This run uses the IHP SG13G2 PDK with a modified .lib file. The gates' delay, capacitance and power values were changed, so the results differ from those of the original IHP SG13G2. The other PDK files (.lef, .gds, wire RC) are unchanged.

<file path="config.mk">
export PLATFORM = ihp-sg13g2
export DESIGN_NAME = stack_ctrl
export DESIGN_NICKNAME = d
export VERILOG_FILES = /design/src/rtl/stack_pkg.sv /design/src/rtl/stack_ctrl.sv
export SDC_FILE = /design/constraint.sdc
export NUM_CORES = 1
export LEC_CHECK = 0
export ABC_AREA = 1
export BUFFER_PORTS_ARGS = -buffer_cell sg13g2_buf_2
export CORE_MARGIN = 18
export CORE_UTILIZATION = 39
export DETAILED_ROUTE_END_ITERATION = 7
export LIB_FILES = /design/modified/sg13g2_stdcell_typ_1p20V_25C.lib
export SYNTH_ARGS = -nofsm -noshare
export SYNTH_HDL_FRONTEND = slang
export SYNTH_SLANG_ARGS = --single-unit
</file>
<file path="constraint.sdc">
create_clock -name clk -period 2.5 [get_ports clk]
set_input_delay 0.5 -clock clk [delete_from_list [all_inputs] [get_ports clk]]
set_output_delay 0.5 -clock clk [all_outputs]
set_load 0.05 [all_outputs]
</file>
<file path="src/rtl/stack_pkg.sv">
// Shared constants for the stack sequencer: op codes, SP register index, word size, FSM states.
// Pure declarations; no latency and no flow control.
package stack_pkg;

    typedef enum logic [1:0] {
        OP_PUSH = 2'b00,
        OP_POP  = 2'b01,
        OP_CALL = 2'b10,
        OP_RET  = 2'b11
    } op_e;

    localparam logic [4:0]  SP_INDEX   = 5'd16;
    localparam logic [31:0] WORD_BYTES = 32'd4;

    typedef enum logic [2:0] {
        S_IDLE,
        S_READ,
        S_MEM,
        S_WB_REG,
        S_WB_SP,
        S_DONE
    } state_e;

endpackage

</file>
<file path="src/rtl/stack_ctrl.sv">
// Stack sequencer for PUSH/POP/CALL/RET: reads SP and an operand, does one memory access, writes back.
// done 4-5 cycles after start plus memory wait cycles; holds the request stable until mem_ready, drops start while busy.
module stack_ctrl (
    input  logic        clk,
    input  logic        rst,
    input  logic        start,
    input  logic [1:0]  op,
    input  logic [4:0]  reg_sel,
    input  logic [31:0] ret_pc,
    input  logic [31:0] call_target,
    output logic        busy,
    output logic        done,
    output logic        pc_load,
    output logic [31:0] new_pc,
    output logic [4:0]  readport1,
    output logic [4:0]  readport2,
    output logic        RegRead,
    input  logic [31:0] regA,
    input  logic [31:0] regB,
    output logic [4:0]  writeport,
    output logic [31:0] writedata,
    output logic        RegWrite,
    output logic [31:0] mem_addr,
    output logic [31:0] mem_wdata,
    output logic        mem_we,
    output logic        mem_re,
    input  logic [31:0] mem_rdata,
    input  logic        mem_ready
);
    import stack_pkg::*;

    state_e      state_q, state_d;
    op_e         op_q, op_d;
    logic [4:0]  sel_q, sel_d;
    logic [31:0] ret_pc_q, ret_pc_d;
    logic [31:0] target_q, target_d;
    logic [31:0] sp_q, sp_d;
    logic [31:0] opnd_q, opnd_d;
    logic [31:0] data_q, data_d;

    logic        grows;
    logic [31:0] sp_adj;

    // One adder serves both the pre-decrement address and the SP writeback.
    assign grows  = (op_q == OP_PUSH) || (op_q == OP_CALL);
    assign sp_adj = grows ? (sp_q - WORD_BYTES) : (sp_q + WORD_BYTES);
    assign busy   = (state_q != S_IDLE);

    always_ff @(posedge clk or negedge rst) begin
        if (!rst) begin
            state_q  <= S_IDLE;
            op_q     <= OP_PUSH;
            sel_q    <= '0;
            ret_pc_q <= '0;
            target_q <= '0;
            sp_q     <= '0;
            opnd_q   <= '0;
            data_q   <= '0;
        end else begin
            state_q  <= state_d;
            op_q     <= op_d;
            sel_q    <= sel_d;
            ret_pc_q <= ret_pc_d;
            target_q <= target_d;
            sp_q     <= sp_d;
            opnd_q   <= opnd_d;
            data_q   <= data_d;
        end
    end

    always_comb begin
        state_d   = state_q;
        op_d      = op_q;
        sel_d     = sel_q;
        ret_pc_d  = ret_pc_q;
        target_d  = target_q;
        sp_d      = sp_q;
        opnd_d    = opnd_q;
        data_d    = data_q;
        done      = 1'b0;
        pc_load   = 1'b0;
        new_pc    = '0;
        readport1 = '0;
        readport2 = '0;
        RegRead   = 1'b0;
        writeport = '0;
        writedata = '0;
        RegWrite  = 1'b0;
        mem_addr  = '0;
        mem_wdata = '0;
        mem_we    = 1'b0;
        mem_re    = 1'b0;

        case (state_q)
            S_IDLE: begin
                if (start) begin
                    op_d     = op_e'(op);
                    sel_d    = reg_sel;
                    ret_pc_d = ret_pc;
                    target_d = call_target;
                    state_d  = S_READ;
                end
            end
            S_READ: begin
                RegRead   = 1'b1;
                readport1 = SP_INDEX;
                readport2 = sel_q;
                sp_d      = regA;
                opnd_d    = regB;
                state_d   = S_MEM;
            end
            S_MEM: begin
                if (grows) begin
                    mem_addr = sp_adj;
                    mem_we   = 1'b1;
                    // Pushing SP stores its value before the decrement.
                    if (op_q == OP_CALL)
                        mem_wdata = ret_pc_q;
                    else
                        mem_wdata = sel_q[4] ? sp_q : opnd_q;
                end else begin
                    mem_addr = sp_q;
                    mem_re   = 1'b1;
                end
                if (mem_ready) begin
                    data_d = mem_rdata;
                    if (op_q == OP_POP && sel_q != 5'd0)
                        state_d = S_WB_REG;
                    else
                        state_d = S_WB_SP;
                end
            end
            S_WB_REG: begin
                writeport = sel_q;
                writedata = data_q;
                RegWrite  = 1'b1;
                // Popping into SP replaces it outright, so the increment is skipped.
                state_d   = sel_q[4] ? S_DONE : S_WB_SP;
            end
            S_WB_SP: begin
                writeport = SP_INDEX;
                writedata = sp_adj;
                RegWrite  = 1'b1;
                state_d   = S_DONE;
            end
            S_DONE: begin
                done = 1'b1;
                if (op_q == OP_CALL) begin
                    pc_load = 1'b1;
                    new_pc  = target_q;
                end else if (op_q == OP_RET) begin
                    pc_load = 1'b1;
                    new_pc  = data_q;
                end
                state_d = S_IDLE;
            end
            default: state_d = S_IDLE;
        endcase
    end

endmodule

</file>
<file path="ihp-sg13g2_excerpts/config.mk">
# Some lines of ihp-sg13g2/config.mk
# A value set with ?= is a default, which the design's own settings replace.
export DONT_USE_CELLS += \
sg13g2_lgcp_1 \
sg13g2_sighold \
sg13g2_slgcp_1 \
sg13g2_dfrbp_2
export CORE_MARGIN ?= 17.5
export PLACE_DENSITY ?= 0.65
export MIN_ROUTING_LAYER    ?= Metal2
export MAX_ROUTING_LAYER    ?= Metal5
</file>
<file path="ihp-sg13g2_excerpts/tech.lef">
# Some lines of ihp-sg13g2/lef/sg13g2_tech.lef
LAYER Metal1
  TYPE ROUTING ;
  DIRECTION HORIZONTAL ;
  PITCH 0.42 ;
  WIDTH 0.16 ;
END Metal1
LAYER Metal2
  TYPE ROUTING ;
  DIRECTION VERTICAL ;
  PITCH 0.48 ;
  WIDTH 0.20 ;
END Metal2
LAYER Metal3
  TYPE ROUTING ;
  DIRECTION HORIZONTAL ;
  PITCH 0.42 ;
  WIDTH 0.20 ;
END Metal3
LAYER Metal4
  TYPE ROUTING ;
  DIRECTION VERTICAL ;
  PITCH 0.48 ;
  WIDTH 0.20 ;
END Metal4
LAYER Metal5
  TYPE ROUTING ;
  DIRECTION HORIZONTAL ;
  PITCH 0.42 ;
  WIDTH 0.20 ;
END Metal5
# Some lines of ihp-sg13g2/lef/sg13g2_stdcell.lef
SITE CoreSite
  CLASS CORE ;
  SIZE 0.48 BY 3.78 ;
END CoreSite
</file>
<file path="ihp-sg13g2_excerpts/setRC.tcl">
# Some lines of ihp-sg13g2/setRC.tcl
# Resistance in kohm and capacitance in pF, per um of wire. Final timing uses extracted values instead.
set_layer_rc -layer Metal2 -resistance 2.53519E-03 -capacitance 1.69121E-04
set_layer_rc -layer Metal3 -resistance 1.54329E-03 -capacitance 1.82832E-04
set_layer_rc -layer Metal4 -resistance 6.31424E-04 -capacitance 1.66454E-04
set_layer_rc -layer Metal5 -resistance 6.84051E-04 -capacitance 8.57431E-05
set_wire_rc -signal -resistance 2.07259E-03 -capacitance 1.73072E-04
set_wire_rc -clock -resistance 2.48603E-03 -capacitance 1.44812E-04
</file>
<file path="ihp-sg13g2_excerpts/modified/cells.lib">
/* modified .lib (not the original values) */
/* An excerpt, not the whole library; the values are the modified ones that the flow read. It holds,
   for a selection of cell families, the type with the most instances after synthesis (run 1). It
   also covers part of the worst setup path after layout (run 1). Some of that path's arcs have
   their delay table, with only the index points near the path's slews and loads. Of an arc's
   conditions, only those that set its delay on the path are kept. Further tables are examples, with
   their first few index points only. Other cells, attributes and tables are omitted. */
/* /design/modified/sg13g2_stdcell_typ_1p20V_25C.lib (modified) */
library (sg13g2_stdcell_typ_1p20V_25C) {
  delay_model : table_lookup;
  capacitive_load_unit (1,pf);
  leakage_power_unit : "1pW";
  time_unit : "1ns";
  voltage_unit : "1V";
  nom_voltage : 1.2;
  power_lut_template (POWER_7x7ds1) {
    variable_1 : input_transition_time;
    variable_2 : total_output_net_capacitance;
  }
  lu_table_template (TIMING_DELAY_7x7ds1) {
    variable_1 : input_net_transition;
    variable_2 : total_output_net_capacitance;
  }
  power_lut_template (passive_POWER_7x1ds1) {
    variable_1 : input_transition_time;
  }
  cell (sg13g2_a21oi_1) {
    area : 9.072;
    cell_leakage_power : 84.713;
    pin (Y) {
      direction : "output";
      function : "!((A1*A2)+B1)";
    }
    pin (A1) {
      direction : "input";
      capacitance : 0.0020796;
    }
    pin (A2) {
      direction : "input";
      capacitance : 0.00210415;
    }
    pin (B1) {
      direction : "input";
      capacitance : 0.00198602;
    }
  }
  cell (sg13g2_a21oi_2) {
    area : 14.5152;
    pin (Y) {
      direction : "output";
      function : "!((A1*A2)+B1)";
      timing () {
        related_pin : "B1";
        timing_sense : negative_unate;
        timing_type : combinational;
        when : "(A1 * !A2)";
        cell_fall (TIMING_DELAY_7x7ds1) {
          index_1 ("0.0186, 0.0966");
          index_2 ("0.001, 0.0468, 0.078");
          values ( \
            "0.0200406, 0.0739098, 0.108519", \
            "0.0394624, 0.119988, 0.157618" \
          );
        }
      }
    }
    pin (A1) {
      direction : "input";
      capacitance : 0.004011;
    }
    pin (A2) {
      direction : "input";
      capacitance : 0.00419539;
    }
    pin (B1) {
      direction : "input";
      capacitance : 0.00389168;
    }
  }
  cell (sg13g2_and2_1) {
    area : 9.072;
    cell_leakage_power : 123.849;
    pin (X) {
      direction : "output";
      function : "(A*B)";
      timing () {
        related_pin : "A";
        timing_sense : positive_unate;
        timing_type : combinational;
        cell_rise (TIMING_DELAY_7x7ds1) {
          index_1 ("0.0186, 0.0966, 0.174");
          index_2 ("0.001, 0.0234, 0.039");
          values ( \
            "0.0921535, 0.187764, 0.248511", \
            "0.136897, 0.233861, 0.294502", \
            "0.166259, 0.264371, 0.325327" \
          );
        }
      }
    }
    pin (A) {
      direction : "input";
      capacitance : 0.0021866;
    }
    pin (B) {
      direction : "input";
      capacitance : 0.00218106;
    }
  }
  cell (sg13g2_buf_1) {
    area : 7.2576;
    cell_leakage_power : 109.214;
    pin (X) {
      direction : "output";
      function : "A";
      timing () {
        related_pin : "A";
        timing_sense : positive_unate;
        timing_type : combinational;
        cell_rise (TIMING_DELAY_7x7ds1) {
          index_1 ("0.0186, 0.0966, 0.174, 0.3294");
          index_2 ("0.001, 0.0234");
          values ( \
            "0.0477129, 0.110702", \
            "0.0796553, 0.143259", \
            "0.0996365, 0.163948", \
            "0.127592, 0.194596" \
          );
        }
      }
    }
    pin (A) {
      direction : "input";
      capacitance : 0.00183335;
    }
  }
  cell (sg13g2_dfrbpq_1) {
    area : 48.9888;
    cell_leakage_power : 398.202;
    pin (Q) {
      direction : "output";
      function : "IQ";
    }
    pin (CLK) {
      direction : "input";
      capacitance : 0.00243732;
      internal_power () {
        rise_power (passive_POWER_7x1ds1) {
          index_1 ("0.0186, 0.0966");
          values ( \
            "0.00983165, 0.00948784" \
          );
        }
      }
    }
    pin (D) {
      direction : "input";
      capacitance : 0.00124927;
    }
    pin (RESET_B) {
      direction : "input";
      capacitance : 0.00447626;
    }
    ff (IQ,IQN) {
      clear : "RESET_B'";
      clocked_on : "CLK";
      next_state : "D";
    }
  }
  cell (sg13g2_dfrbpq_2) {
    area : 50.8032;
    pin (Q) {
      direction : "output";
      function : "IQ";
      timing () {
        related_pin : "CLK";
        timing_sense : non_unate;
        timing_type : rising_edge;
        cell_rise (TIMING_DELAY_7x7ds1) {
          index_1 ("0.0186, 0.0966");
          index_2 ("0.001, 0.0468");
          values ( \
            "0.194276, 0.277524", \
            "0.237832, 0.321071" \
          );
        }
      }
    }
    pin (CLK) {
      direction : "input";
      capacitance : 0.00244557;
    }
    pin (D) {
      direction : "input";
      capacitance : 0.00125249;
    }
    pin (RESET_B) {
      direction : "input";
      capacitance : 0.00451503;
    }
    ff (IQ,IQN) {
      clear : "RESET_B'";
      clocked_on : "CLK";
      next_state : "D";
    }
  }
  cell (sg13g2_inv_1) {
    area : 5.4432;
    cell_leakage_power : 60.4831;
    pin (Y) {
      direction : "output";
      function : "!(A)";
      timing () {
        related_pin : "A";
        timing_sense : negative_unate;
        timing_type : combinational;
        cell_rise (TIMING_DELAY_7x7ds1) {
          index_1 ("0.0186, 0.0966");
          index_2 ("0.001, 0.0234, 0.039");
          values ( \
            "0.0180969, 0.0747093, 0.112761", \
            "0.0350534, 0.112094, 0.151661" \
          );
        }
      }
    }
    pin (A) {
      direction : "input";
      capacitance : 0.00223661;
    }
  }
  cell (sg13g2_mux2_1) {
    area : 18.144;
    cell_leakage_power : 231.559;
    pin (X) {
      direction : "output";
      function : "(!S*A0)+(S*A1)";
      timing () {
        related_pin : "A0";
        timing_sense : positive_unate;
        timing_type : combinational;
        cell_rise (TIMING_DELAY_7x7ds1) {
          index_1 ("0.0186, 0.0966");
          index_2 ("0.001, 0.0234, 0.039");
          values ( \
            "0.0964255, 0.182619, 0.236797", \
            "0.13977, 0.226369, 0.280665" \
          );
        }
      }
      internal_power () {
        related_pin : "S";
        rise_power (POWER_7x7ds1) {
          index_1 ("0.0186, 0.0966, 0.174");
          index_2 ("0.001, 0.0234, 0.039");
          values ( \
            "0.00753372, 0.00784962, 0.00787244", \
            "0.00745791, 0.00775779, 0.00780626", \
            "0.00743201, 0.00767313, 0.00772425" \
          );
        }
      }
    }
    pin (A0) {
      direction : "input";
      capacitance : 0.00239127;
    }
    pin (A1) {
      direction : "input";
      capacitance : 0.00248076;
    }
    pin (S) {
      direction : "input";
      capacitance : 0.00434327;
    }
  }
  cell (sg13g2_nand2_1) {
    area : 7.2576;
    cell_leakage_power : 60.1217;
    pin (Y) {
      direction : "output";
      function : "!(A*B)";
      timing () {
        related_pin : "A";
        timing_sense : negative_unate;
        timing_type : combinational;
        cell_rise (TIMING_DELAY_7x7ds1) {
          index_1 ("0.0186, 0.0966");
          index_2 ("0.001, 0.0234");
          values ( \
            "0.0327139, 0.125079", \
            "0.0629361, 0.186499" \
          );
        }
      }
      internal_power () {
        related_pin : "B";
        rise_power (POWER_7x7ds1) {
          index_1 ("0.0186, 0.0966, 0.174");
          index_2 ("0.001, 0.0234, 0.039");
          values ( \
            "0.00161125, 0.00173311, 0.00171273", \
            "0.00148524, 0.00162067, 0.00162496", \
            "0.00158133, 0.00156973, 0.00160038" \
          );
        }
      }
    }
    pin (A) {
      direction : "input";
      capacitance : 0.00222217;
    }
    pin (B) {
      direction : "input";
      capacitance : 0.00229315;
    }
  }
  cell (sg13g2_nor2_1) {
    area : 7.2576;
    cell_leakage_power : 59.7049;
    pin (Y) {
      direction : "output";
      function : "!(A+B)";
    }
    pin (A) {
      direction : "input";
      capacitance : 0.00252376;
    }
    pin (B) {
      direction : "input";
      capacitance : 0.00242282;
    }
  }
  cell (sg13g2_nor2b_2) {
    area : 12.7008;
    pin (Y) {
      direction : "output";
      function : "!(A+!B_N)";
      timing () {
        related_pin : "A";
        timing_sense : negative_unate;
        timing_type : combinational;
        cell_rise (TIMING_DELAY_7x7ds1) {
          index_1 ("0.0186, 0.0966");
          index_2 ("0.001, 0.0468");
          values ( \
            "0.0347157, 0.188617", \
            "0.057975, 0.228535" \
          );
        }
      }
    }
    pin (A) {
      direction : "input";
      capacitance : 0.00470747;
    }
    pin (B_N) {
      direction : "input";
      capacitance : 0.00222479;
    }
  }
  cell (sg13g2_o21ai_1) {
    area : 9.072;
    cell_leakage_power : 110.177;
    pin (Y) {
      direction : "output";
      function : "!((A1+A2)*B1)";
      timing () {
        related_pin : "A1";
        timing_sense : negative_unate;
        timing_type : combinational;
        cell_rise (TIMING_DELAY_7x7ds1) {
          index_1 ("0.0186, 0.0966, 0.174");
          index_2 ("0.001, 0.0234, 0.039");
          values ( \
            "0.0721888, 0.241517, 0.357463", \
            "0.102976, 0.276515, 0.392766", \
            "0.122995, 0.306466, 0.423143" \
          );
        }
      }
    }
    pin (A1) {
      direction : "input";
      capacitance : 0.00222522;
    }
    pin (A2) {
      direction : "input";
      capacitance : 0.0022048;
    }
    pin (B1) {
      direction : "input";
      capacitance : 0.00211836;
    }
  }
  cell (sg13g2_tielo) {
    area : 7.2576;
    cell_leakage_power : 34.7088;
    pin (L_LO) {
      direction : "output";
      function : "0";
    }
  }
  cell (sg13g2_xnor2_1) {
    area : 14.5152;
    cell_leakage_power : 132.442;
    pin (Y) {
      direction : "output";
      function : "!(A^B)";
      timing () {
        related_pin : "A";
        timing_sense : positive_unate;
        timing_type : combinational;
        when : "B";
        cell_rise (TIMING_DELAY_7x7ds1) {
          index_1 ("0.0186, 0.0966, 0.174, 0.3294");
          index_2 ("0.001, 0.0234, 0.039");
          values ( \
            "0.0546936, 0.105677, 0.138122", \
            "0.0779325, 0.129655, 0.162259", \
            "0.0938287, 0.146384, 0.179114", \
            "0.116804, 0.17102, 0.203767" \
          );
        }
      }
    }
    pin (A) {
      direction : "input";
      capacitance : 0.00444121;
    }
    pin (B) {
      direction : "input";
      capacitance : 0.00401976;
    }
  }
}
</file>
# results with the modified .lib
* The excerpt's cells in the synthesized netlist (run 1)
** Cells by type
- dfrbpq_1 :: number 170, area 8328.1 um^2
- inv_1 :: number 155, area 843.7 um^2
- nand2_1 :: number 137, area 994.3 um^2
- mux2_1 :: number 104, area 1887.0 um^2
- o21ai_1 :: number 101, area 916.3 um^2
- nor2_1 :: number 97, area 704.0 um^2
- buf_1 :: number 83, area 602.4 um^2
- a21oi_1 :: number 72, area 653.2 um^2
- xnor2_1 :: number 46, area 667.7 um^2
- a21oi_2 :: number 13, area 188.7 um^2
- nor2b_2 :: number 5, area 63.5 um^2
- and2_1 :: number 2, area 18.1 um^2
- tielo :: number 1, area 7.3 um^2
- types not in the excerpt (16) :: number 133, area 1610.8 um^2
- total :: number 1119, area 17485.0 um^2

* Slew, load and delay along the final worst setup path (run 1)
With extracted wires. A load is pins plus wire; the timer also models wire resistance, so a delay can differ from the table's value at that load.
** Launch
- Kind :: register to output
- Clock arrival at the launching flip-flop :: 0.3269 ns
** Arcs
- dfrbpq_2 :: arc CLK -> Q, transitions rise -> rise, input wire delay 0.0000 ns, slew at the input 0.0276 ns, fanout 6, load capacitance 0.0434 pF, cell delay 0.2758 ns, arrival at the output 0.6027 ns
- xnor2_1 :: arc A -> Y, transitions rise -> rise, input wire delay 0.0007 ns, slew at the input 0.1133 ns, fanout 2, load capacitance 0.0081 pF, cell delay 0.0978 ns, arrival at the output 0.7013 ns
- nor2b_2 :: arc B_N -> Y, transitions rise -> rise, input wire delay 0.0001 ns, slew at the input 0.0749 ns, fanout 2, load capacitance 0.0086 pF, cell delay 0.1453 ns, arrival at the output 0.8467 ns
- a21oi_2 :: arc A1 -> Y, transitions rise -> fall, input wire delay 0.0001 ns, slew at the input 0.0644 ns, fanout 2, load capacitance 0.0100 pF, cell delay 0.0731 ns, arrival at the output 0.9198 ns
- nor3_2 :: arc C -> Y, transitions fall -> rise, input wire delay 0.0002 ns, slew at the input 0.0541 ns, fanout 2, load capacitance 0.0058 pF, cell delay 0.0890 ns, arrival at the output 1.0090 ns
- o21ai_1 :: arc A2 -> Y, transitions rise -> fall, input wire delay 0.0000 ns, slew at the input 0.0861 ns, fanout 2, load capacitance 0.0070 pF, cell delay 0.0946 ns, arrival at the output 1.1036 ns
- a21oi_2 :: arc A1 -> Y, transitions fall -> rise, input wire delay 0.0000 ns, slew at the input 0.0693 ns, fanout 1, load capacitance 0.0053 pF, cell delay 0.0718 ns, arrival at the output 1.1755 ns
- a21oi_2 :: arc A1 -> Y, transitions rise -> fall, input wire delay 0.0000 ns, slew at the input 0.0520 ns, fanout 2, load capacitance 0.0111 pF, cell delay 0.0707 ns, arrival at the output 1.2463 ns
- nor2b_2 :: arc A -> Y, transitions fall -> rise, input wire delay 0.0002 ns, slew at the input 0.0548 ns, fanout 3, load capacitance 0.0139 pF, cell delay 0.0911 ns, arrival at the output 1.3376 ns
- a21oi_2 :: arc B1 -> Y, transitions rise -> fall, input wire delay 0.0001 ns, slew at the input 0.0875 ns, fanout 2, load capacitance 0.0076 pF, cell delay 0.0483 ns, arrival at the output 1.3859 ns
- nor2_2 :: arc B -> Y, transitions fall -> rise, input wire delay 0.0000 ns, slew at the input 0.0528 ns, fanout 1, load capacitance 0.0052 pF, cell delay 0.0608 ns, arrival at the output 1.4468 ns
- a21oi_2 :: arc A1 -> Y, transitions rise -> fall, input wire delay 0.0000 ns, slew at the input 0.0503 ns, fanout 2, load capacitance 0.0074 pF, cell delay 0.0617 ns, arrival at the output 1.5085 ns
- o21ai_1 :: arc A2 -> Y, transitions fall -> rise, input wire delay 0.0001 ns, slew at the input 0.0487 ns, fanout 2, load capacitance 0.0088 pF, cell delay 0.1355 ns, arrival at the output 1.6440 ns
- a21oi_2 :: arc A1 -> Y, transitions rise -> fall, input wire delay 0.0001 ns, slew at the input 0.1325 ns, fanout 2, load capacitance 0.0083 pF, cell delay 0.0908 ns, arrival at the output 1.7349 ns
- o21ai_1 :: arc A2 -> Y, transitions fall -> rise, input wire delay 0.0001 ns, slew at the input 0.0611 ns, fanout 2, load capacitance 0.0093 pF, cell delay 0.1453 ns, arrival at the output 1.8803 ns
- buf_1 :: arc A -> X, transitions rise -> rise, input wire delay 0.0001 ns, slew at the input 0.1369 ns, fanout 1, load capacitance 0.0055 pF, cell delay 0.1030 ns, arrival at the output 1.9834 ns
- a21oi_2 :: arc A2 -> Y, transitions rise -> fall, input wire delay 0.0000 ns, slew at the input 0.0345 ns, fanout 1, load capacitance 0.0105 pF, cell delay 0.0670 ns, arrival at the output 2.0504 ns
- xnor2_1 :: arc A -> Y, transitions fall -> fall, input wire delay 0.0002 ns, slew at the input 0.0584 ns, fanout 2, load capacitance 0.0149 pF, cell delay 0.1120 ns, arrival at the output 2.1626 ns
- o21ai_1 :: arc A1 -> Y, transitions fall -> rise, input wire delay 0.0002 ns, slew at the input 0.0792 ns, fanout 1, load capacitance 0.0096 pF, cell delay 0.1623 ns, arrival at the output 2.3252 ns
- buf_4 :: arc A -> X, transitions rise -> rise, input wire delay 0.0001 ns, slew at the input 0.1398 ns, fanout 1, load capacitance 0.0554 pF, cell delay 0.1672 ns, arrival at the output 2.4925 ns
** End of the path
- Arrival :: 2.4938 ns
- Required time :: 2.0000 ns
- Path slack :: -0.4938 ns

# results with the modified .lib
==> run metrics, run 1 <==
worst skew pair latency 0.33 ns; Non-Filler Instances 1588; Detailed Routing Iterations Pass 1 5; post-synth top area cell dfrbpq_1; pin slew with the least headroom to its limit 0.511 ns; Metal3 WL 24100 um; num tapcells 0; GPL Wtd Cong 0.575; placed cell count 1516; largest stage delay on the critical path 0.28 ns; Initial Utilization 0.398; simple-gate area share of the yosys netlist 0.119; Placement Setup Slack -0.169 ns; power density cells 619 nW/um^2; Cell Rows 55; complex-gate fraction of the synthesized area 0.164; initial antenna violation count 0; Ports 321; Cell variety after synth 29; fmax 334 MHz; DRC viols 0; failing checks max-fanout violations, negative setup slack; leakage 964 nW; register area 8330 sq um; core region area 43900 sq um; DR vias/cell 5.90; Max-cap violations 0; most frequent cells in the layout 308 x buf_2, 169 x dfrbpq_1, 155 x inv_1; CP top delay family compound AO/OA/AOI/OAI gates; largest family of logic cells by synthesized area compound AO/OA/AOI/OAI gates; most used cell, CP a21oi_2; critical path class flip-flop to output port; Remaining Overflow, GRT 0; sequential share of the synthesized area 0.476; CTS clk-pin slew, worst paths 0.03 ns; flops & latches, synth 170; crit path max fanout 6; final worst slack -0.494 ns; pins over their fanout limit 1; final instance area 23300 sq um; Highest Signal Layer Metal4; Clock Root Buffer buf_8; final core occ 0.530; Sink Count 170; Final Max Slew Viols 0; Die Span X 248 um; port bufs 316; Mean Syn Cell Area 15.6 sq um; Worst EP required 2.00 ns; Worst VDD drop 9.77 mV; Post-CTS Hold Fix Bufs 0; largest net degree at the start of global routing 17; final WL 51700 um; CTS tree done; total chip power 14.4 mW; number of diodes 0; clk buf depth 3; unrepaired setup endpoints after global routing true; part of the cycle the worst path needs 1.20; DR WL/cell 32.6 um; CTS buffer count 49; number of global-route vias before repair 9902; dpl cell area 20900 sq um; top cell type's share of synthesized area 0.476; Post-layout nets 1751; area occupied by multi-input gates 7700 sq um; status finished, violations left; Area Overhead vs Synth 33.1%; Total GRT Usage 0.108; Starting DRT DRC Count 502; vias 9369; Detail Route Antenna Nets 0; XOR/XNOR share of the synthesized area 0.0423; CP Cell Sequence xnor2_1 > nor2b_2 > a21oi_2 > nor3_2 > o21ai_1 > a21oi_2 > a21oi_2 > nor2b_2 > a21oi_2 > nor2_2 > a21oi_2 > o21ai_1 > a21oi_2 > o21ai_1 > buf_1 > a21oi_2 > xnor2_1 > o21ai_1 > buf_4; commonest non-fill, non-tap cell in the layout buf_2; share of cells above drive strength 1 0.293; Slew headroom 0.796; Final Hold Fails 0; CP bufs+invs 2; CP startpoint kind flip-flop; Synth Warn # 1; # setup viols final 35; H-tree Lvls 5; DRT Metal2 WL 26200 um; synthesized cell area 17500 sq um; critical path's slowest cell dfrbpq_2; Tmin final 2.99 ns; Critical Path AT 2.49 ns; multiplexer share of the synthesized area 0.108; Metal4 wire len 1400 um; CP endpoint kind output port; Die Height 248 um; HPWL reported at the end of detailed placement 42300 um; largest cells by area after synthesis dfrbpq_1 48%, mux2_1 11%, nand2_1 5.7%, o21ai_1 5.2%, inv_1 4.8%; Hold WC Path Type flip-flop to flip-flop; clk_skew 0.00833 ns; Mapped Cells 1119; global-route wire length before repair 74600 um; fillers 2548; total die area 61400 sq um
-- layer usage --
| layer | global-route usage | up-vias |
|---|---|---|
| Metal5 | 0 | - |
| Metal1 | - | 4779 |
| Metal2 | 0.259 | 4389 |
| Metal4 | 0.00185 | 0 |
| Metal3 | 0.181 | 201 |
-- logic make-up after synthesis --
group | count (synthesis)
multiplexers | 104
other | 1
flip-flops | 170
XOR/XNOR | 51
AND/OR/NAND/NOR | 271
buffers and inverters | 245
AO/OA/AOI/OAI | 277
-- final timing paths --
kind                                         start                       to  slack [ns]  cells after the start
max                            op_q[0]$_DFFE_PN0P_             mem_addr[27]       -0.49                     19
min                        ret_pc_q[9]$_DFFE_PN0P_  ret_pc_q[9]$_DFFE_PN0P_        0.32                      2
max reg2reg                 state_q[2]$_DFFE_PN0P_   data_q[29]$_DFFE_PN0P_        0.65                      8
min reg2reg                ret_pc_q[9]$_DFFE_PN0P_  ret_pc_q[9]$_DFFE_PN0P_        0.32                      2
max in group asynchronous                      rst    opnd_q[2]$_DFFE_PN0P_        1.29                      4
min in group asynchronous                      rst      op_q[1]$_DFFE_PN0P_        0.59                      2
-- registers in the layout, summed over array words and instances (netlist names) --
name / flops
data_q: 32
target_q: 32
state_q: 3
op_q: 2
sel_q: 5
sp_q: 32
ret_pc_q: 32
opnd_q: 32
-- metrics by stage --
step	hold slack, ns	setup TNS (ns)
after floorplan	0.298	-0.0844
after global placement	0.310	-0.582
after detailed placement	0.315	-1.58
after CTS	0.324	-8.96
after global routing	0.315	-15.85
final	0.323	-9.56
-- power breakdown --
group	total, mW	switching, mW	internal [mW]
clock network	2.04	0.839	1.20
registers	5.48	0.529	4.95
logic	6.89	4.47	2.42
total	14.4	5.84	8.57
-- timing repair --
item / 4_1_cts / 5_1_grt
setup buffers: 10 / 9
pin swaps: 20 / 30
endpoints found under the setup margin: 96 / 99
resized for setup: 84 / 46
-- layout make-up --
type	instances	area share
Clock buffer	49	0.0646
Clock inverter	10	0.00234
Inverter	158	0.0384
Multi-Input combinational cell	703	0.331
Sequential cell	170	0.358
Tie cell	4	0.00125
Timing Repair Buffer	494	0.205
-- synth_stat cells --
master,n
xnor2_1,46
inv_1,155
nor4_1,2
xor2_1,5
dfrbpq_1,170
inv_8,1
mux2_1,104
nor2_2,4
a21oi_1,72
buf_16,1
o21ai_1,101
buf_2,2
a221oi_1,34
inv_2,2
nor2_1,97
nor3_1,7
nand2b_2,1
nand2_1,137
nand2_2,2
nor2b_1,9
nor3_2,2
a21oi_2,13
and2_1,2
nor2b_2,5
tielo,1
buf_8,1
nand2b_1,3
a22oi_1,57
buf_1,83
-- worst register-to-register path: cells and delay by family, from the launching register on --
family,cells,stage delay [ns]
AND/OR/NAND/NOR,3,0.65
buffers and inverters,4,0.60
multiplexers,1,0.26
flip-flops,1,0.21
Power figures use the tool's default switching activity.
==> inputs of run 2 (changes only) <==
--- a/config.mk
+++ b/config.mk
@@ -9,6 +9,7 @@
 export BUFFER_PORTS_ARGS = -buffer_cell sg13g2_buf_2
 export CORE_MARGIN = 18
 export CORE_UTILIZATION = 39
+export CTS_BUF_LIST = sg13g2_buf_4
 export DETAILED_ROUTE_END_ITERATION = 7
 export LIB_FILES = /design/modified/sg13g2_stdcell_typ_1p20V_25C.lib
 export SYNTH_ARGS = -nofsm -noshare
# results with the modified .lib
==> run metrics, run 2 (synthesis results as in run 1) <==
Area Overhead vs Synth 29.0%; Post-CTS Hold Fix Bufs 0 (unchanged); Cell Rows 55 (unchanged); most frequent cells in the layout 295 x buf_2, 169 x dfrbpq_1, 155 x inv_1; Non-Filler Instances 1588 (unchanged); fmax 331 MHz (-0.85%); DR WL/cell 32.5 um (-0.19%); critical path class flip-flop to output port; Max-cap violations 0 (unchanged); Detail Route Antenna Nets 0 (unchanged); total chip power 13.5 mW (-6.1%); Tmin final 3.02 ns (+0.0257 ns); CTS tree done; Total GRT Usage 0.108 (-0.000328); CP startpoint kind flip-flop; final instance area 22600 sq um (-3.1%); Ports 321 (unchanged); Placement Setup Slack -0.169 ns (unchanged); worst skew pair latency 0.39 ns (+0.06 ns); DRC viols 0 (unchanged); clk buf depth 3 (unchanged); initial antenna violation count 0 (unchanged); CTS clk-pin slew, worst paths 0.06 ns (+0.03 ns); dpl cell area 20900 sq um (unchanged); share of cells above drive strength 1 0.294 (+0.00126); Sink Count 170 (unchanged); crit path max fanout 6 (unchanged); Worst EP required 2.00 ns (about the same); part of the cycle the worst path needs 1.21 (+0.0103); hold_ws 0.288 ns (-0.0347 ns); core region area 43900 sq um (unchanged); CTS buffer count 49 (unchanged); Final Hold Fails 0 (unchanged); Worst VDD drop 11.6 mV (+18%); CP endpoint kind output port; TNS Setup -11.35 ns (-1.79 ns); clk_skew 0.0291 ns (+0.0208 ns); Critical Path AT 2.52 ns (+0.03 ns); placed cell count 1516 (unchanged); final core occ 0.514 (-0.0164); # setup viols final 35 (unchanged); Die Height 248 um (unchanged); reg2reg start state_q[2]$_DFFE_PN0P_; Starting DRT DRC Count 521 (+3.8%); Detailed Routing Iterations Pass 1 5 (unchanged); DR vias/cell 5.87 (-0.43%); pins over their fanout limit 1 (unchanged); Worst Hold Launch regA[30]; vias 9329 (-0.43%); total die area 61400 sq um (unchanged); pin slew with the least headroom to its limit 0.487 ns (-0.0240 ns); commonest non-fill, non-tap cell in the layout buf_2; Clock Root Buffer buf_4; HPWL reported at the end of detailed placement 42300 um (unchanged); port bufs 316 (unchanged); H-tree Lvls 5 (unchanged); GPL Wtd Cong 0.575 (unchanged); num tapcells 0 (unchanged); global-route wire length before repair 74400 um (-0.23%); number of diodes 0 (unchanged); final WL 51600 um (-0.19%); Final Max Slew Viols 0 (unchanged); Hold WC Path Type input pin to flip-flop; leakage 962 nW (-0.21%); Post-layout nets 1751 (unchanged); Remaining Overflow, GRT 0 (unchanged); Crit. Startpoint op_q[0]$_DFFE_PN0P_; Die Span X 248 um (unchanged); unrepaired setup endpoints after global routing true; failing checks max-fanout violations, negative setup slack; Initial Utilization 0.398 (unchanged); number of global-route vias before repair 9911 (+0.091%); power density cells 600 nW/um^2 (-3.1%); largest net degree at the start of global routing 17 (unchanged); final worst slack -0.519 ns (-0.0257 ns); Slew headroom 0.806 (+0.00956); status finished, violations left
[run 2: final timing paths]
kind                                            end  slack [ns]  cells past startpoint
hold reg to reg             ret_pc_q[9]$_DFFE_PN0P_        0.33                      2
max in group asynchronous   ret_pc_q[2]$_DFFE_PN0P_        1.32                      4
hold / removal                 sp_q[30]$_DFFE_PN0P_        0.29                      3
min in group asynchronous  ret_pc_q[30]$_DFFE_PN0P_        0.57                      2
setup / recovery                       mem_addr[27]       -0.52                     19
setup reg to reg             data_q[23]$_DFFE_PN0P_        0.68                      8
[run 2: area by class of cell]
cell class | count | area [sq um]
Clock buffer | 49 | 711
Clock inverter | 10 | 54.4
Sequential cell | 170 | 8330
Inverter | 158 | 894
Fill cell | 2624 | 21300
Tie cell | 4 | 29.0
Multi-Input combinational cell | 703 | 7710
Timing Repair Buffer | 494 | 4830
[run 2: timing repair]
item / 4_1_cts / 5_1_grt
setup buffers: 10 / 10
pin swaps: 20 / 32
resized for setup: 89 / 58
cloned: 0 / 0
setup endpoints to repair: 99 / 105
[run 2: report_power, final]
part	internal (mW)	switching, mW
combinational	2.44	4.49
clock	0.464	0.672
sequential	4.94	0.531
total	7.84	5.69
[run 2: worst max-delay path, cell delays in order (launching register included)]
cell	delay [ns]
dfrbpq_2	0.29
xnor2_1	0.10
nor2b_2	0.14
a21oi_2	0.08
nor3_2	0.09
o21ai_1	0.09
a21oi_2	0.07
a21oi_2	0.07
nor2b_2	0.09
a21oi_2	0.05
nor2_2	0.06
a21oi_2	0.06
o21ai_1	0.14
a21oi_2	0.10
o21ai_1	0.15
buf_1	0.10
a21oi_2	0.06
xnor2_1	0.11
o21ai_1	0.14
buf_4	0.16
[run 2: metal layers]
layer | track usage | wire [um] | up-vias
Metal3 | 0.182 | 24100 | 203
Metal4 | 0.00284 | 1420 | 2
Metal5 | 0 | 17 | -
Metal2 | 0.255 | 26000 | 4354
Metal1 | - | - | 4770
==> inputs of run 3 (changes only) <==
--- a/config.mk
+++ b/config.mk
@@ -6,7 +6,7 @@
 export NUM_CORES = 1
 export LEC_CHECK = 0
 export ABC_AREA = 1
-export BUFFER_PORTS_ARGS = -buffer_cell sg13g2_buf_2
+export BUFFER_PORTS_ARGS = -buffer_cell sg13g2_buf_1
 export CORE_MARGIN = 18
 export CORE_UTILIZATION = 39
 export CTS_BUF_LIST = sg13g2_buf_4
==> constraint.sdc (replaced) <==
create_clock -name clk -period 3.27 [get_ports clk]
set_input_delay 0.654 -clock clk [delete_from_list [all_inputs] [get_ports clk]]
set_output_delay 0.654 -clock clk [all_outputs]
set_load 0.05 [all_outputs]
# results with the modified .lib
==> run metrics, run 3 (synthesis results as in run 1) <==
Worst EP required 2.62 ns (+0.62 ns); hold_ws 0.330 ns (+0.0419 ns); Worst VDD drop 10.7 mV (-7.6%); Post-layout nets 1728 (-1.3%); P_sw 4.19 mW (-26%); GPL Wtd Cong 0.572 (-0.56%); Non-Filler Instances 1565 (-1.4%); largest net degree at the start of global routing 17 (unchanged); Tmin final 3.27 ns; H-tree Lvls 5 (unchanged); CTS buffer count 49 (unchanged); final instance area 21300 sq um (-5.7%); CP Cell Sequence buf_1 > nor2_2 > a21oi_2 > nor2b_2 > a21oi_2 > nor3_2 > o21ai_1 > a21oi_2 > a21oi_2 > nor2b_2 > a21oi_2 > nor2_2 > a21oi_2 > o21ai_1 > a21oi_2 > o21ai_1 > buf_1 > xnor2_1 > nand2_1 > o21ai_1 > buf_4; leakage 973 nW (+1.2%); vias 9061 (-2.9%); fmax 306 MHz; number of diodes 0 (unchanged); Die Height 248 um (unchanged); Critical Path AT 2.61 ns (+0.09 ns); CP endpoint kind output port; CP startpoint kind flip-flop; CTS tree done; clk buf depth 3 (unchanged); Clk pwr share 0.087 (+0.003); most frequent cells in the layout 443 x buf_1, 169 x dfrbpq_1, 163 x inv_1; placed cell count 1486 (-2.0%); worst skew pair latency 0.37 ns (-0.02 ns); Max-cap violations 0 (unchanged); Remaining Overflow, GRT 0 (unchanged); CP bufs+invs 3 (+1); crit path max fanout 5 (-1); total die area 61400 sq um (unchanged); initial antenna violation count 0 (unchanged); # setup viols final 0 (-100%); Slew headroom 0.747 (-0.0588); Logic pwr share 0.488 (-0.024); Clock Root Buffer buf_4; part of the cycle the worst path needs 0.999; pins over their fanout limit 1 (unchanged); unrepaired setup endpoints after global routing true; HPWL reported at the end of detailed placement 41200 um (-2.7%); power density cells 464 nW/um^2 (-23%); core region area 43900 sq um (unchanged); Area Overhead vs Synth 21.7%; share of cells above drive strength 1 0.0799 (-0.214); Detail Route Antenna Nets 0 (unchanged); CTS clk-pin slew, worst paths 0.05 ns (about the same); Initial Utilization 0.398 (unchanged); failing checks max-fanout violations; Starting DRT DRC Count 378 (-27%); total chip power 9.87 mW (-27%); Ports 321 (unchanged); Final Hold Fails 0 (unchanged); num tapcells 0 (unchanged); DR vias/cell 5.79 (-1.4%); port bufs 316 (unchanged); sw frac 0.425 (+0.00423); most used cell, CP a21oi_2; Total GRT Usage 0.105 (-0.00316); global-route wire length before repair 72000 um (-3.2%); Sink Count 170 (unchanged); Hold WC Path Type flip-flop to flip-flop; DRC viols 0 (unchanged); commonest non-fill, non-tap cell in the layout buf_1; Final Max Slew Viols 0 (unchanged); clk_skew 0.0171 ns (-0.0120 ns); number of global-route vias before repair 9533 (-3.8%); critical path's slowest cell dfrbpq_2; TNS Setup 0 ns (+11.35 ns); DR WL/cell 31.9 um (-2.0%); status finished, violations left; P_int 5.68 mW (-28%); largest stage delay on the critical path 0.26 ns (-0.03 ns); final WL 49900 um (-3.4%); CP top delay family compound AO/OA/AOI/OAI gates; Post-CTS Hold Fix Bufs 0 (unchanged); Sequential Power Share 0.425 (+0.021); Detailed Routing Iterations Pass 1 4 (-1); critical path class flip-flop to output port; pin slew with the least headroom to its limit 0.634 ns (+0.147 ns); Cell Rows 55 (unchanged); dpl cell area 20100 sq um (-3.9%); Die Span X 248 um (unchanged)
-- run 3: cell count changes in the layout (fill, tap and decap cells not counted), moves of 3 or more --
cell / previous run / this run
a21oi_1: 64 / 67
a21oi_2: 21 / 18
buf_1: 140 / 443
buf_2: 295 / 13
buf_4: 77 / 58
buf_8: 31 / 6
inv_1: 155 / 163
inv_2: 12 / 4
-- run 3: layout make-up --
type / instances / area [sq um]
sequential: 170 / 8330
timing repair buffer: 471 / 3610
clock buffer: 49 / 711
tie: 4 / 29.0
multi-input combinational: 703 / 7670
clock inverter: 10 / 54.4
fill: 2637 / 22600
inverter: 158 / 880
-- run 3: per-stage QoR --
step,worst slack (ns),utilization
final,0.00473,0.485
after global routing,-0.221,0.485
after CTS,0.00781,0.477
after detailed placement,0.222,0.458
after global placement,0.277,0.458
after floorplan,0.542,-
-- run 3: layer usage --
| layer | global-route usage | wire [um] | vias up |
|---|---|---|---|
| Metal2 | 0.250 | 25700 | 4188 |
| Metal4 | 0.00242 | 1140 | 2 |
| Metal3 | 0.175 | 23100 | 144 |
| Metal1 | - | - | 4727 |
| Metal5 | 0 | 4 | - |
-- run 3: final timing paths --
path | startpoint | to | slack (ns) | depth (start not counted)
setup reg to reg | state_q[2]$_DFFE_PN0P_ | data_q[12]$_DFFE_PN0P_ | 1.16 | 10
setup / recovery | op_q[0]$_DFFE_PN0P_ | mem_addr[25] | 0.005 | 21
hold / removal | ret_pc_q[10]$_DFFE_PN0P_ | ret_pc_q[10]$_DFFE_PN0P_ | 0.33 | 2
min in group asynchronous | rst | ret_pc_q[26]$_DFFE_PN0P_ | 0.77 | 2
hold reg to reg | ret_pc_q[10]$_DFFE_PN0P_ | ret_pc_q[10]$_DFFE_PN0P_ | 0.33 | 2
max in group asynchronous | rst | data_q[16]$_DFFE_PN0P_ | 1.78 | 5
-- run 3: worst reg2reg max path, delay by kind of cell (launching register included) --
family | cells | stage delay, ns
simple gates | 3 | 0.46
buf+inv | 6 | 1.06
flops | 1 | 0.21
mux | 1 | 0.25
-- run 3: timing repair --
item	CTS	global route
gates resized for setup	14	39
pin swaps	1	20
endpoints found under the setup margin	63	22
setup buffers	3	17
-- run 3: power by group through the flow --
| stage | clock [mW] | combinational [mW] | sequential, mW |
|---|---|---|---|
| 2_1_floorplan | 0 | 3.33 | 3.99 |
| 3_3_place_gp | 0 | 4.56 | 4.21 |
| 3_5_place_dp | 0 | 4.61 | 4.23 |
| 4_1_cts | 0.871 | 4.66 | 4.20 |
| 5_1_grt | 0.975 | 5.31 | 4.28 |
| 6_report | 0.858 | 4.82 | 4.19 |
